**src/rtl/pfb_mac_out_if.sv**
```systemverilog
// AXI-Stream sample bus leaving the PFB MAC output stage.
// master drives data/valid/last, slave drives ready.
interface pfb_mac_out_if #(
    parameter int OUT_W = 16
);
    logic [OUT_W-1:0] tdata;
    logic             tvalid;
    logic             tready;
    logic             tlast;

    modport master (
        output tdata,
        output tvalid,
        output tlast,
        input  tready
    );

    modport slave (
        input  tdata,
        input  tvalid,
        input  tlast,
        output tready
    );
endinterface

```
**src/rtl/pfb_mac_out.sv**
```systemverilog
// PFB MAC cascade output: round, saturate, FIFO, AXI-Stream, ce throttle.
// Define PFB_MAC_OUT_CONVERGENT_EN for round-half-to-even.
module pfb_mac_out #(
    parameter int IN_W       = 48,
    parameter int OUT_W      = 16,
    parameter int SHIFT      = 15,
    parameter int NCHAN      = 64,
    parameter int FIFO_DEPTH = 16
) (
    input  logic            clk,
    input  logic            rst,
    input  logic [IN_W-1:0] p,
    input  logic            p_valid,
    output logic            ce,
    pfb_mac_out_if.master   m,
    output logic            ovf,
    input  logic            ovf_clr
);
    localparam int QW = IN_W + 1 - SHIFT;
    localparam int AW = $clog2(FIFO_DEPTH);
    localparam int CW = (NCHAN > 1) ? $clog2(NCHAN) : 1;
    localparam int OW = AW + 2;

    localparam logic [IN_W:0] RND =
        (IN_W+1)'(1) << (SHIFT-1);
    localparam logic [SHIFT-1:0] HALF =
        SHIFT'(1) << (SHIFT-1);
    localparam logic [OUT_W-1:0] POS_MAX =
        {1'b0, {(OUT_W-1){1'b1}}};
    localparam logic [OUT_W-1:0] NEG_MAX =
        {1'b1, {(OUT_W-1){1'b0}}};

    logic accept;
    assign accept = ce & p_valid;

    logic [CW-1:0] chan;
    logic          chan_end;
    assign chan_end = (chan == CW'(NCHAN-1));

    logic add_rnd;
`ifdef PFB_MAC_OUT_CONVERGENT_EN
    assign add_rnd = (p[SHIFT-1:0] != HALF) | p[SHIFT];
`else
    assign add_rnd = 1'b1;
`endif

    logic [IN_W:0] r_next;
    assign r_next = {p[IN_W-1], p} + (add_rnd ? RND : '0);

    logic [IN_W:0] s1_r;
    logic          s1_valid;
    logic          s1_last;

    logic unused_lsb;
    assign unused_lsb = ^s1_r[SHIFT-1:0] ^ ^HALF;

    // Upper bits of q must all match the output sign bit to fit.
    logic [QW-1:0]      q;
    logic [QW-OUT_W:0]  q_top;
    logic               sat_hi;
    logic               sat_lo;
    logic [OUT_W-1:0]   sat_val;
    assign q      = s1_r[IN_W:SHIFT];
    assign q_top  = q[QW-1:OUT_W-1];
    assign sat_hi = ~q[QW-1] & (|q_top);
    assign sat_lo = q[QW-1] & ~(&q_top);

    always_comb begin
        sat_val = q[OUT_W-1:0];
        unique case (1'b1)
            sat_hi:  sat_val = POS_MAX;
            sat_lo:  sat_val = NEG_MAX;
            default: sat_val = q[OUT_W-1:0];
        endcase
    end

    logic [OUT_W-1:0] s2_data;
    logic             s2_valid;
    logic             s2_last;

    always_ff @(posedge clk) begin
        if (rst) begin
            chan     <= '0;
            s1_r     <= '0;
            s1_valid <= 1'b0;
            s1_last  <= 1'b0;
            s2_data  <= '0;
            s2_valid <= 1'b0;
            s2_last  <= 1'b0;
            ovf      <= 1'b0;
        end else begin
            if (accept) begin
                chan <= chan_end ? '0 : chan + CW'(1);
            end
            s1_r     <= r_next;
            s1_valid <= accept;
            s1_last  <= accept & chan_end;
            s2_data  <= sat_val;
            s2_valid <= s1_valid;
            s2_last  <= s1_last;
            if (s1_valid & (sat_hi | sat_lo)) begin
                ovf <= 1'b1;
            end else if (ovf_clr) begin
                ovf <= 1'b0;
            end
        end
    end

    logic [OUT_W:0]  mem [FIFO_DEPTH];
    logic [AW-1:0]   wr_ptr;
    logic [AW-1:0]   rd_ptr;
    logic [AW:0]     count;
    logic [AW:0]     count_next;
    logic [OW-1:0]   occ_next;
    logic            push;
    logic            pop;

    assign push     = s2_valid;
    assign pop      = m.tvalid & m.tready;
    assign m.tvalid = (count != '0);
    assign m.tdata  = m.tvalid ? mem[rd_ptr][OUT_W-1:0] : '0;
    assign m.tlast  = m.tvalid & mem[rd_ptr][OUT_W];

    assign count_next = count + (AW+1)'(push)
                      - (AW+1)'(pop);
    // Next-cycle occupancy: FIFO plus both stage valids after this edge.
    assign occ_next = OW'(count_next) + OW'(accept)
                    + OW'(s1_valid);

    always_ff @(posedge clk) begin
        if (push) begin
            mem[wr_ptr] <= {s2_last, s2_data};
        end
    end

    always_ff @(posedge clk) begin
        if (rst) begin
            wr_ptr <= '0;
            rd_ptr <= '0;
            count  <= '0;
            ce     <= 1'b0;
        end else begin
            if (push) wr_ptr <= wr_ptr + AW'(1);
            if (pop)  rd_ptr <= rd_ptr + AW'(1);
            count <= count_next;
            ce    <= (occ_next < OW'(FIFO_DEPTH-2));
        end
    end
endmodule

```
**src/flat_wrapper.sv**
```systemverilog
// flat-port wrapper written by rule: the top's interface ports become plain ports
module pfb_mac_out_flat 
#(
    parameter int IN_W       = 48,
    parameter int OUT_W      = 16,
    parameter int SHIFT      = 15,
    parameter int NCHAN      = 64,
    parameter int FIFO_DEPTH = 16
)
  (clk, rst, p, p_valid, ce, ovf, ovf_clr, m_tdata, m_tvalid, m_tlast, m_tready);
  pfb_mac_out_if #(.OUT_W(OUT_W)) m_i ();
  input  logic clk;
  input  logic rst;
  input  logic [IN_W-1:0] p;
  input  logic p_valid;
  output logic ce;
  output logic ovf;
  input  logic ovf_clr;
  output wire logic [$bits(m_i.tdata)-1:0] m_tdata;
  output wire logic [$bits(m_i.tvalid)-1:0] m_tvalid;
  output wire logic [$bits(m_i.tlast)-1:0] m_tlast;
  input wire logic [$bits(m_i.tready)-1:0] m_tready;
  assign m_tdata = m_i.tdata;
  assign m_tvalid = m_i.tvalid;
  assign m_tlast = m_i.tlast;
  assign m_i.tready = m_tready;
  pfb_mac_out #(.IN_W(IN_W), .OUT_W(OUT_W), .SHIFT(SHIFT), .NCHAN(NCHAN), .FIFO_DEPTH(FIFO_DEPTH)) u_core (.clk(clk), .rst(rst), .p(p), .p_valid(p_valid), .ce(ce), .m(m_i), .ovf(ovf), .ovf_clr(ovf_clr));
endmodule
```
**config.mk**
```make
export PLATFORM = asap7
export DESIGN_NAME = pfb_mac_out_flat
export DESIGN_NICKNAME = d
export VERILOG_FILES = /design/src/rtl/pfb_mac_out_if.sv /design/src/rtl/pfb_mac_out.sv /design/src/flat_wrapper.sv
export SDC_FILE = /design/constraint.sdc
export NUM_CORES = 1
export LEC_CHECK = 0
export BUFFER_PORTS_ARGS = -buffer_cell BUFx2_ASAP7_75t_R
export CAP_MARGIN = 20
export CELL_PAD_IN_SITES_DETAIL_PLACEMENT = 0
export CELL_PAD_IN_SITES_GLOBAL_PLACEMENT = 1
export CORE_ASPECT_RATIO = 0.8
export CORE_MARGIN = 2
export CORE_UTILIZATION = 35
export CORNER = TC
export DETAILED_ROUTE_END_ITERATION = 8
export PLACE_DENSITY = 0.67
export SLEW_MARGIN = 15
export SYNTH_ARGS = -nofsm -noshare
export SYNTH_HDL_FRONTEND = slang
export SYNTH_SLANG_ARGS = --single-unit
```
**constraint.sdc**
```tcl
# times in ps, capacitances in fF
create_clock -name clk -period 682 [get_ports clk]
set_input_delay 34.1 -clock clk [delete_from_list [all_inputs] [get_ports clk]]
set_output_delay 34.1 -clock clk [all_outputs]
set_load 10 [all_outputs]
```
* Yosys cells after proc, flatten, opt, wreduce, memory -nomap -nowiden *
Memories as Yosys holds them, arrays and structs flattened. A register that Yosys moved wholly into a read port is not among the register bits.
Cells that the tools add are included.

operators by class
  add/sub/neg operators = 8
  order comparisons = 1
  eq/ne operators = 1
  muxes and demuxes = 9
  bitwise operators = 10
  reduce and logical (&&, ||, !) cells = 4

operators with widths
  operator                number
  $add 48x16->49 const B  1
  $pmux 16 s2             1
  $reduce_and 19->1       1
  $reduce_or 19->1        1
  $mux 16                 1
  $add 4x1->4 const B     2
  $mux 4                  2
  $and 1x1->1             7
  $add 5x1->6             1
  $add 6x1->6             1
  $add 6x1->6 const B     1
  $eq 6x6->1 const B      1
  $lt 6x4->1 const B      1
  $mux 6                  1
  $add 5x1->5             1
  $reduce_bool 5->1       1
  $sub 5x1->5             1
  $mux 1                  4
  $not 1->1               2
  $reduce_bool 2->1       1
  $or 1x1->1              1

word-level totals
  register bits = 90
  memory bits (writable) = 272
  input port bits = 53
  output and inout bits = 20
  memories kept = 1

memory list
  memory      words  bits a word  read ports  clocked after memory_dff  wr ports  line                text
  u_core.mem  16     17           1           1                         1         pfb_mac_out.sv:109  logic [OUT_W:0] mem [FIFO_DEPTH];

* Logic depth before layout (Yosys ltp) *
Gate-level depths: netlist of the first run.

  depth after elaboration = 6
  depth in mapped cells = 10
  gate-level depth less buffers = 9

* Least setup slack after synthesis of the first run *
OpenSTA, ideal clock, no wires.

  path type = flip-flop to flip-flop
  start = register u_core.count[1]
  end = register u_core.ce
  data arrival time = 327.6 ps
  data required time = 661.6 ps
  setup slack = 333.9 ps
  cell stages (with the launch flop) = 11
  path buffers = 1
  cells stage by stage = DFFHQNx1 -> BUFx2 -> AND4x1 -> OA21x2 -> NOR2x1 -> FAx1 -> AND4x1 -> AO21x1 -> XOR2x2 -> AND3x1 -> AO32x1

between the ends
  longest elaborated chain between the ends = 6
  elaborated cells between the ends (all ways) = 7
  classes of those cells = 4 x add/sub; 1 x order compare; 1 x bitwise; 1 x reduce/logical

RTL lines
  what                                                                 line                text
  from (decl)                                                          pfb_mac_out.sv:112  logic [AW:0] count;
  from (signal assigned)                                               pfb_mac_out.sv:145  count <= count_next;
  parallel branches: the longest is 2 deep, another holds $add 5x1->5  --
  $sub 5x1->5 *                                                        pfb_mac_out.sv:125  - (AW+1)'(pop);
  $add 5x1->6 *                                                        pfb_mac_out.sv:127  assign occ_next = OW'(count_next) + OW'(accept)
  $add 6x1->6 *                                                        pfb_mac_out.sv:128  + OW'(s1_valid);
  $lt 6x4->1 *                                                         pfb_mac_out.sv:146  ce <= (occ_next < OW'(FIFO_DEPTH-2));
  to (signal assigned)                                                 pfb_mac_out.sv:146
  to (decl)                                                            pfb_mac_out.sv:14   output logic ce,

Mark *: on every way between the ends.
A chain may end at the register's enable or synchronous reset.

==> flow_summary.yaml, run 1 <==
synth:
  syn-cell-area_um2: 241.1
  ys_seq_area_frac: 0.4246
  postSynthAreaPerCell_um2: 0.1306
  synthFlopType: "DFFHQNx1"
  synth_seq_cells: 351
  synthArstFlopShare: 0
  synth_area_leader_cell: "DFFHQNx1"
  synthTopCellsByArea: "DFFHQNx1 (42%), NAND2x1 (9.9%), AOI21x1 (8.0%)"
  syn_inst: 1846
  synth_cell_types: 35
  yosys.area.top_type_share: 0.4246
  synthesis.nets: 1900
  yosys_warnings: 1
sta:
  setup_viol: 0
  drv_slew: 0
  rsz0062_at_grt: "false"
  max_freq_ghz: 1.884
  finalClockSkew_ps: 9.569
  fin_tns_setup_ps: 0
  max_slew_margin: 0.2411
  worst_slew_pin_slew_ps: 242.8
  hold-worst-slack_ps: 5.960
  period_share: 0.7783
  period_needed_ps: 530.8
  hold_viol: 0
final_layout:
  final_area_um2: 254.7
  diodes: 0
  multiInputGateArea_um2: 120.2
  layout.nets: 1914
  stdcell_count: 2086
  area_growth_pct: 5.643
  final_cell_mix: "DFFHQNx1 (349), NAND2x1 (272), AND3x1 (214), AOI21x1 (166), INVx1 (159)"
  final_common_cell: "DFFHQNx1"
  drive_above_1_share: 0.3016
  n_fill_cell: 3104
  seq_area_um2: 102.4
pwr:
  ir_worst_vdd_uv: 3098
  pwr_density_cell_nw_per_um2: 6947
  leakage_nw: 240.2
placed_design:
  post_dp_cell_area_um2: 242.1
  gp_congestion: 0.5382
  placed_cells: 1988
  hpwl_mm: 3.254
  port_buffers: 58
floorplanning:
  dieArea_um2: 916.0
  start_util: 0.3547
  row_count: 86
  die_x_um: 33.34
  die_h_um: 27.47
  core_area_um2: 679.6
  pin_count: 73
clock_network:
  cts_made_buffers: 19
  ctsHtreeMaxLevel: 1
  clkSinkCount: 351
  clk_latency_ps: 90
  post_cts_resized: 0
  postCtsSetupBuffers: 0
  cts_hold_buf: 65
  cts_tree: "done"
  cts_max_path_buffers: 3
  clockRootBuffer: "BUFx8"
  cts.clk_slew.worst_paths_ps: 18
critical_path:
  crit_type: "flop to output pin"
  critPathRequiredTime_ps: 648
  cp-start-kind: "flop"
  worstRegToRegCells: 5
  cp_max_fo: 56
  arrival_ps: 497
  r2r-start: "u_core.push"
  end_kind: "output pin"
worst_hold_path:
  hold_path.startpoint: "p[47]"
  hold_class: "input port to flop"
  min_path_cells: 5
global_routing:
  grt_max_degree: 77
  grt_pass1_wl_mm: 8.111
  grt-ovfl-total: 0
  grt_pass1_vias: 13990
  grtUsageTotal: 0.06925
drt:
  wl_m2_mm: 2.533
  drc: 0
  wl_mm: 5.482
  vias: 16020
  drt_iter0_markers: 371
  wl_m3_mm: 2.436
  dr.pass1.iters: 4
  antenna_left: 0
  via_per_inst: 7.678
  wl_per_cell_um: 2.628
  m4_length_um: 420
run_status:
  status: "completed"
job:
  drv_cap: 0
Yosys cell counts (all sizes together) (2+ instances only):
| cell type | count |
|---|---|
| DFFHQN | 351 |
| AND5 | 8 |
| OA211 | 136 |
| AND4 | 19 |
| NAND2 | 280 |
| OAI21 | 2 |
| INV | 160 |
| AO32 | 2 |
| XNOR2 | 14 |
| OR2 | 7 |
| AO21 | 7 |
| NOR3 | 2 |
| OA21 | 145 |
| OR3 | 88 |
| AND3 | 214 |
| BUF | 153 |
| OR4 | 4 |
| AND2 | 37 |
| AOI21 | 166 |
| NOR2 | 18 |
| XOR2 | 27 |
through the flow:
step	utilization	power, mW	setup WS (ps)
after detailed placement	0.3563	1.354	259.1
final	0.3747	1.769	151.2
after global routing	0.3747	1.819	138.9
after CTS	0.3745	1.780	158.9
after global placement	0.3563	1.351	259.8
after floorplan	-	1.252	333.9
power by group:
group	internal [mW]	leakage [nW]	switching, mW
registers	0.674	76.7	0.0506
clock network	0.223	11.3	0.211
logic	0.280	152	0.330
total	1.18	240	0.592
registers in the layout (all words and copies together), names as in the netlist, named ones only:
name	flops
u_core.ovf	1
u_core.s1_r	34
u_core.count	5
u_core.push	1
u_core.chan	6
u_core.rd_ptr	4
u_core.s2_data	16
u_core.s2_last	1
u_core.s1_valid	1
u_core.ce	1
u_core.wr_ptr	4
u_core.s1_last	1
u_core.mem	272
metal layers:
layer  part of all wire  vias up  track usage
M7                    0        -            0
M6                    0        0            0
M3                 0.44      721       0.1280
M5                0.017        0     0.008151
M2                 0.46     9000       0.1848
M1                    -     6232            -
M4                0.077       63      0.01585
area by class of cell:
class	instances	area share
clock buffer	30	0.02885
clock inverter	1	0.001260
inverter	160	0.02754
multi-input combinational	1182	0.4721
sequential	351	0.4021
tap	216	0.02473
timing repair buffer	146	0.04345
logic make-up after synthesis:
logic type | Yosys count | synth area share
AO/OA/AOI/OAI | 460 | 0.2136
XOR/XNOR | 41 | 0.02758
adder cells (fa/ha/maj) | 2 | 0.001391
buffers and inverters | 313 | 0.07669
flip-flops | 351 | 0.4246
AND/OR/NAND/NOR | 679 | 0.2561
critical path, stage by stage, from the launching register on:
cell	delay, ps
DFFHQNx3	107
BUFx3	75
OA211x2	67
OR3x1	35
AND3x1	22
OA21x2	24
BUFx2	36
path summary, 6_finish.rpt:
| path | to | slack, ps |
|---|---|---|
| setup / recovery | m_tdata[11] | 151 |
| hold / removal | u_core.s1_r[48] | 6 |
| setup reg to reg | u_core.mem[12][10] | 262 |
| hold reg to reg | u_core.s2_last | 45 |
(Power assumes the default switching activity.)
==> run 2, diff against run 1 <==
ABC_AREA = 1   (was default)
PLACE_DENSITY = 0.69   (was 0.67)
clock period = 477 ps   (was 682 ps; I/O delays follow)
==> flow_summary.yaml, run 2 <==
run_status:
  status: "completed"
clock_network:
  cts.clk_slew.worst_paths_ps: 17
  cts_max_path_buffers: 3
  clk_latency_ps: 92
  cts_tree: "done"
  clkSinkCount: 351
  ctsHtreeMaxLevel: 1
  clockRootBuffer: "BUFx8"
  cts_made_buffers: 19
  postCtsSetupBuffers: 0
critical_path:
  crit_family: "compound AO/OA/AOI/OAI gates"
  crit_path_cell_trace: "BUFx4, AO21x1, AO21x1, AO21x1, AO21x1, AOI21x1, BUFx2"
  slowest_stage: "BUFx4"
  crit_type: "flop to output pin"
  critPathRequiredTime_ps: 453
  arrival_ps: 434
  end_kind: "output pin"
  cp_max_fo: 68
  critPathMaxStageDelay_ps: 67
  cp-start-kind: "flop"
  path_common_cell: "AO21x1"
  worstPathBufferInverterCount: 2
drt:
  wl_per_cell_um: 2.368
  drt_iter0_markers: 335
  wl_m3_mm: 2.284
  antenna_left: 0
  wl_m2_mm: 2.239
  m4_length_um: 347
  vias: 15200
  via_per_inst: 7.282
  wl_mm: 4.944
  dr.pass1.iters: 4
  drc: 0
sta:
  period_needed_ps: 457.6
  period_share: 0.9593
  max_freq_ghz: 2.185
  hold-worst-slack_ps: 5.276
  finalClockSkew_ps: 10.59
  max_slew_margin: 0.2454
  hold_viol: 0
  drv_slew: 0
  fin_tns_setup_ps: 0
  setup_viol: 0
  worst_slew_pin_slew_ps: 241.5
  rsz0062_at_grt: "false"
final_layout:
  final_cell_mix: "AO21x1 (661), DFFHQNx1 (349), NOR2x1 (300), BUFx2 (190), INVx1 (63)"
  top_register: "u_core.mem"
  biggestRegsByFlops: "u_core.mem: 272 flops, u_core.s1_r: 34 flops, u_core.s2_data: 16 flops"
  layout.nets: 1922
  final_common_cell: "AO21x1"
  drive_above_1_share: 0.1787
  area_growth_pct: 8.264
  n_fill_cell: 2994
  diodes: 0
  largest_register_ffs: 272
synth:
  syn-cell-area_um2: 228.1
  synthXorXnorAreaFrac: 0.004218
  synth_adder_area_share: 0.0008947
  synth_commonest_cells: "AO21x1 (661), DFFHQNx1 (351), NOR2x1 (300)"
  yosys_warnings: 1
  synth_area_leader_cell: "DFFHQNx1"
  ys_seq_area_frac: 0.4486
  yosys.area.top_type_share: 0.4486
  synthFlopType: "DFFHQNx1"
  synthTopCellsByArea: "DFFHQNx1 (45%), AO21x1 (25%), NOR2x1 (12%)"
  synth_cell_types: 34
  syn_inst: 1780
  yosysMostFrequentCell: "AO21x1"
  synthSimpleGateAreaFrac: 0.1881
  synth-compound-area-share: 0.2922
  synthesis.nets: 1834
  synthArstFlopShare: 0
  synth_comb_area_leader: "compound AO/OA/AOI/OAI gates"
  postSynthAreaPerCell_um2: 0.1282
  synth_seq_cells: 351
global_routing:
  grt_max_degree: 137
  grt_pass1_wl_mm: 7.496
  grt_pass1_vias: 13830
  grt-ovfl-total: 0
  grtUsageTotal: 0.06546
placed_design:
  hpwl_mm: 2.892
  port_buffers: 58
  gp_congestion: 0.5277
pwr:
  pwr_density_cell_nw_per_um2: 9808
  leakage_nw: 226.8
  ir_worst_vdd_uv: 3531
job:
  drv_cap: 0
floorplanning:
  dieArea_um2: 873.3
  row_count: 83
  pin_count: 73
  core_area_um2: 637.7
  die_h_um: 26.84
  start_util: 0.3577
  die_x_um: 32.54
worst_hold_path:
  hold_class: "input port to flop"
[run 2: changes by cell type after synthesis, sizes merged, moves of 79 or more]
| cell | change |
|---|---|
| AND3 | -152 |
| OA21 | -120 |
| NOR2 | +286 |
| OR3 | -79 |
| OA211 | -136 |
| AO21 | +655 |
| AOI21 | -121 |
| NAND2 | -255 |
| INV | -89 |
[run 2: area by class of cell]
class                   instances  area, µm²  share of cell area
clock buffers                  30      7.071             0.02863
clock inverters                 3     0.5686            0.002302
inverters                      71      3.324             0.01346
multi-input cells            1209      110.7              0.4483
flip-flops and latches        351      102.4              0.4146
well taps                     208      6.065             0.02456
repair buffers                216      16.83             0.06812
[run 2: metal layers]
layer  share of wire  track usage  vias up
M1                 -            -     6154
M3              0.46       0.1290      625
M5             0.015     0.007199        0
M4             0.070      0.01218       64
M7                 0            0        -
M2              0.45       0.1684     8361
M6                 0            0        0
[run 2: logic make-up after synthesis]
| group | after synthesis |
|---|---|
| compound gates | 740 |
| flops | 351 |
| simple gates | 462 |
| buf+inv | 220 |
| xor+xnor | 6 |
| fa+ha+maj | 1 |
[run 2: power breakdown]
| part | internal (mW) | switching (mW) |
|---|---|---|
| combinational | 0.336 | 0.489 |
| sequential | 0.954 | 0.0368 |
| clock | 0.308 | 0.298 |
| total | 1.60 | 0.824 |
[run 2: per-stage QoR]
stage	power, mW	instance area [µm²]	std cells	setup WS (ps)	utilization
after CTS	2.439	246.8	2088	3.492	0.3870
after global placement	1.831	229.7	1925	104.5	0.3602
after global routing	2.495	247.0	2088	4.738	0.3873
after detailed placement	1.834	229.7	1925	104.7	0.3602
after floorplan	1.703	228.1	1780	119.6	-
final	2.422	247.0	2088	19.41	0.3873
[run 2: timing repair]
action,in CTS,in global routing
setup endpoints to repair,0,14
hold buffers,130,0
hold endpoints to repair,46,0
resized for setup,0,6
[run 2: path summary, 6_finish.rpt]
path,startpoint,endpoint,slack (ps),cells after the start
worst max-delay path,flop,m_tdata[4],19,7
worst min-delay path,p[22],u_core.s1_r[22],5,5
worst max register to register,u_core.count[1],u_core.ce,109,10
worst min register to register,u_core.s1_r[29],u_core.s2_data[14],44,1
[run 2: worst reg2reg max path: stages, from the launching register on]
cell      delay [ps]
DFFHQNx1          78
AND3x1            30
AO21x1            36
XOR2x2            46
NOR2x1            16
FAx1              41
NOR2x1            19
OA21x2            28
XOR2x2            36
NAND2x1           11
AOI21x1           16
==> run 3, diff against run 2 <==
ABC_AREA = 0   (was 1)
CELL_PAD_IN_SITES_DETAIL_PLACEMENT = 2   (was 0)
CELL_PAD_IN_SITES_GLOBAL_PLACEMENT = 2   (was 1)
CORE_UTILIZATION = 36   (was 35)
PLACE_DENSITY = 0.8   (was 0.69)
==> flow_summary.yaml, run 3 (synthesis results as in run 1) <==
final_layout:
  drive_above_1_share: 0.3261
  largest_register_ffs: 272
  final_cell_mix: "DFFHQNx1 (349), NAND2x1 (272), AND3x1 (214), AOI21x1 (166), BUFx2 (164)"
  final_common_cell: "DFFHQNx1"
  biggestRegsByFlops: "u_core.mem: 272 flops, u_core.s1_r: 34 flops, u_core.s2_data: 16 flops"
  layout.nets: 1980
  diodes: 0
  top_register: "u_core.mem"
  area_growth_pct: 8.189
pwr:
  intPower_mw: 1.698
  p_clk_frac: 0.246
  seqPwrFrac: 0.402
  swShare: 0.3399
  p_sw_uw: 874.3
  pwr-share-comb: 0.352
  leakage_nw: 250.7
  ir_worst_vdd_uv: 3431
  power_mw: 2.572
  pwr_density_cell_nw_per_um2: 9862
floorplanning:
  pin_count: 73
  core_area_um2: 661.8
  dieArea_um2: 893.9
  die_h_um: 27.15
  row_count: 85
  start_util: 0.3643
  die_x_um: 32.93
critical_path:
  critPathRequiredTime_ps: 453
  r2r-start: "u_core.count[1]"
  arrival_ps: 489
  crit_type: "flop to output pin"
  reg2reg_slack_ps: 101
  end_kind: "output pin"
  reg2reg_to: "u_core.ce"
  worstRegToRegCells: 9
  cp-start-kind: "flop"
  cp_max_fo: 97
sta:
  fin_tns_setup_ps: -161.7
  worst_slew_pin_slew_ps: 272.0
  drv_slew: 0
  finalClockSkew_ps: 9.870
  period_share: 1.076
  max_freq_ghz: 1.949
  hold_viol: 0
  fin_ws_ps: -36.17
  period_needed_ps: 513.2
  setup_viol: 6
  rsz0062_at_grt: "false"
  max_slew_margin: 0.1500
drt:
  drc: 0
  vias: 16930
  via_per_inst: 7.871
  drt_iter0_markers: 459
  wl_mm: 6.239
  antenna_left: 0
  dr.pass1.iters: 4
  wl_per_cell_um: 2.901
placed_design:
  gp_congestion: 0.5562
  port_buffers: 58
  hpwl_mm: 3.819
run_status:
  violations: "setup timing"
  status: "finished with violations"
global_routing:
  grt_max_degree: 98
  grt-ovfl-total: 0
  grt_pass1_wl_mm: 9.277
  grtUsageTotal: 0.08162
  grt_pass1_vias: 16230
worst_hold_path:
  min_path_cells: 4
  hold-path-endpoint: "u_core.count[0]"
  hold_class: "input port to flop"
  hold_path.startpoint: "rst"
clock_network:
  clockRootBuffer: "BUFx8"
  cts.clk_slew.worst_paths_ps: 19
  ctsHtreeMaxLevel: 1
  cts_max_path_buffers: 3
  cts_made_buffers: 19
  clkSinkCount: 351
  clk_latency_ps: 90
  cts_tree: "done"
job:
  drv_cap: 0
-- run 3: cell types whose count changed in the layout (fill, tap and decap cells not counted), sizes merged, moves of 12 or more --
cell   change
AO21     -655
XNOR2     +12
NOR2     -286
AOI21    +121
AND3     +152
OA21     +120
OA211    +136
XOR2      +23
NAND3     -14
INV       +92
OR3       +79
NAND2    +255
AND4      +14
-- run 3: per-stage QoR --
step / std cells / util / hold WS, ps / setup slack (ps) / cell area [µm²]
CTS: 2146 / 0.3933 / 1.748 / 8.474 / 260.3
detailed placement: 2007 / 0.3696 / 49.78 / 109.9 / 244.6
finish: 2151 / 0.3941 / 5.823 / -36.17 / 260.8
global route: 2151 / 0.3941 / 1.777 / 0.7081 / 260.8
floorplan: 1846 / - / 26.42 / 128.9 / 241.1
global placement: 2007 / 0.3696 / 48.00 / 108.0 / 244.6
-- run 3: per-layer routing --
metal	global-route usage	up-vias	wire length, µm
M4	0.01651	66	481
M3	0.1653	714	2994
M7	0	-	0
M2	0.2048	9785	2683
M6	0	0	0
M5	0.007252	0	80
M1	-	6365	-
-- run 3: timing repair --
item,CTS,global route
setup endpoints to repair,0,17
hold buffers,106,0
gates resized for setup,0,1
hold endpoints to repair,52,0
setup buffers,0,5
-- run 3: cell type report --
class	count	area (µm²)
Multi-Input combinational cell	1182	120.2
Clock buffer	27	7.173
Sequential cell	351	102.4
Tap cell	213	6.211
Clock inverter	6	0.8019
Fill cell	3767	401.0
Timing Repair Buffer	212	16.99
Inverter	160	7.013
-- run 3: power by group through the flow --
stage                     combinational [mW]  sequential (mW)  clock, mW
after floorplan                        0.750             1.04          0
after global placement                 0.875             1.07          0
after detailed placement               0.884             1.07          0
after CTS                              0.901             1.04      0.638
after global routing                   0.941             1.04      0.661
final                                  0.906             1.03      0.633
-- run 3: how the worst max path moves through the flow --
| stage | from | endpoint | slack, ps | cells after the start |
|---|---|---|---|---|
| 2_1_floorplan | u_core.count[1] | u_core.ce | 129 | 10 |
| 4_1_cts | flop | m_tdata[7] | 8 | 6 |
| 3_5_place_dp | flop | m_tdata[8] | 110 | 6 |
| 3_3_place_gp | flop | m_tdata[7] | 108 | 6 |
| 6_report | flop | m_tdata[6] | -36 | 6 |
| 5_1_grt | flop | m_tdata[8] | 0.7 | 8 |
-- run 3: worst max-delay path, stage by stage, from the launching register on --
cell	delay (ps)
DFFHQNx3	78
BUFx24	37
OA211x2	81
OR3x1	31
AND3x1	19
OA21x2	27
BUFx2	38
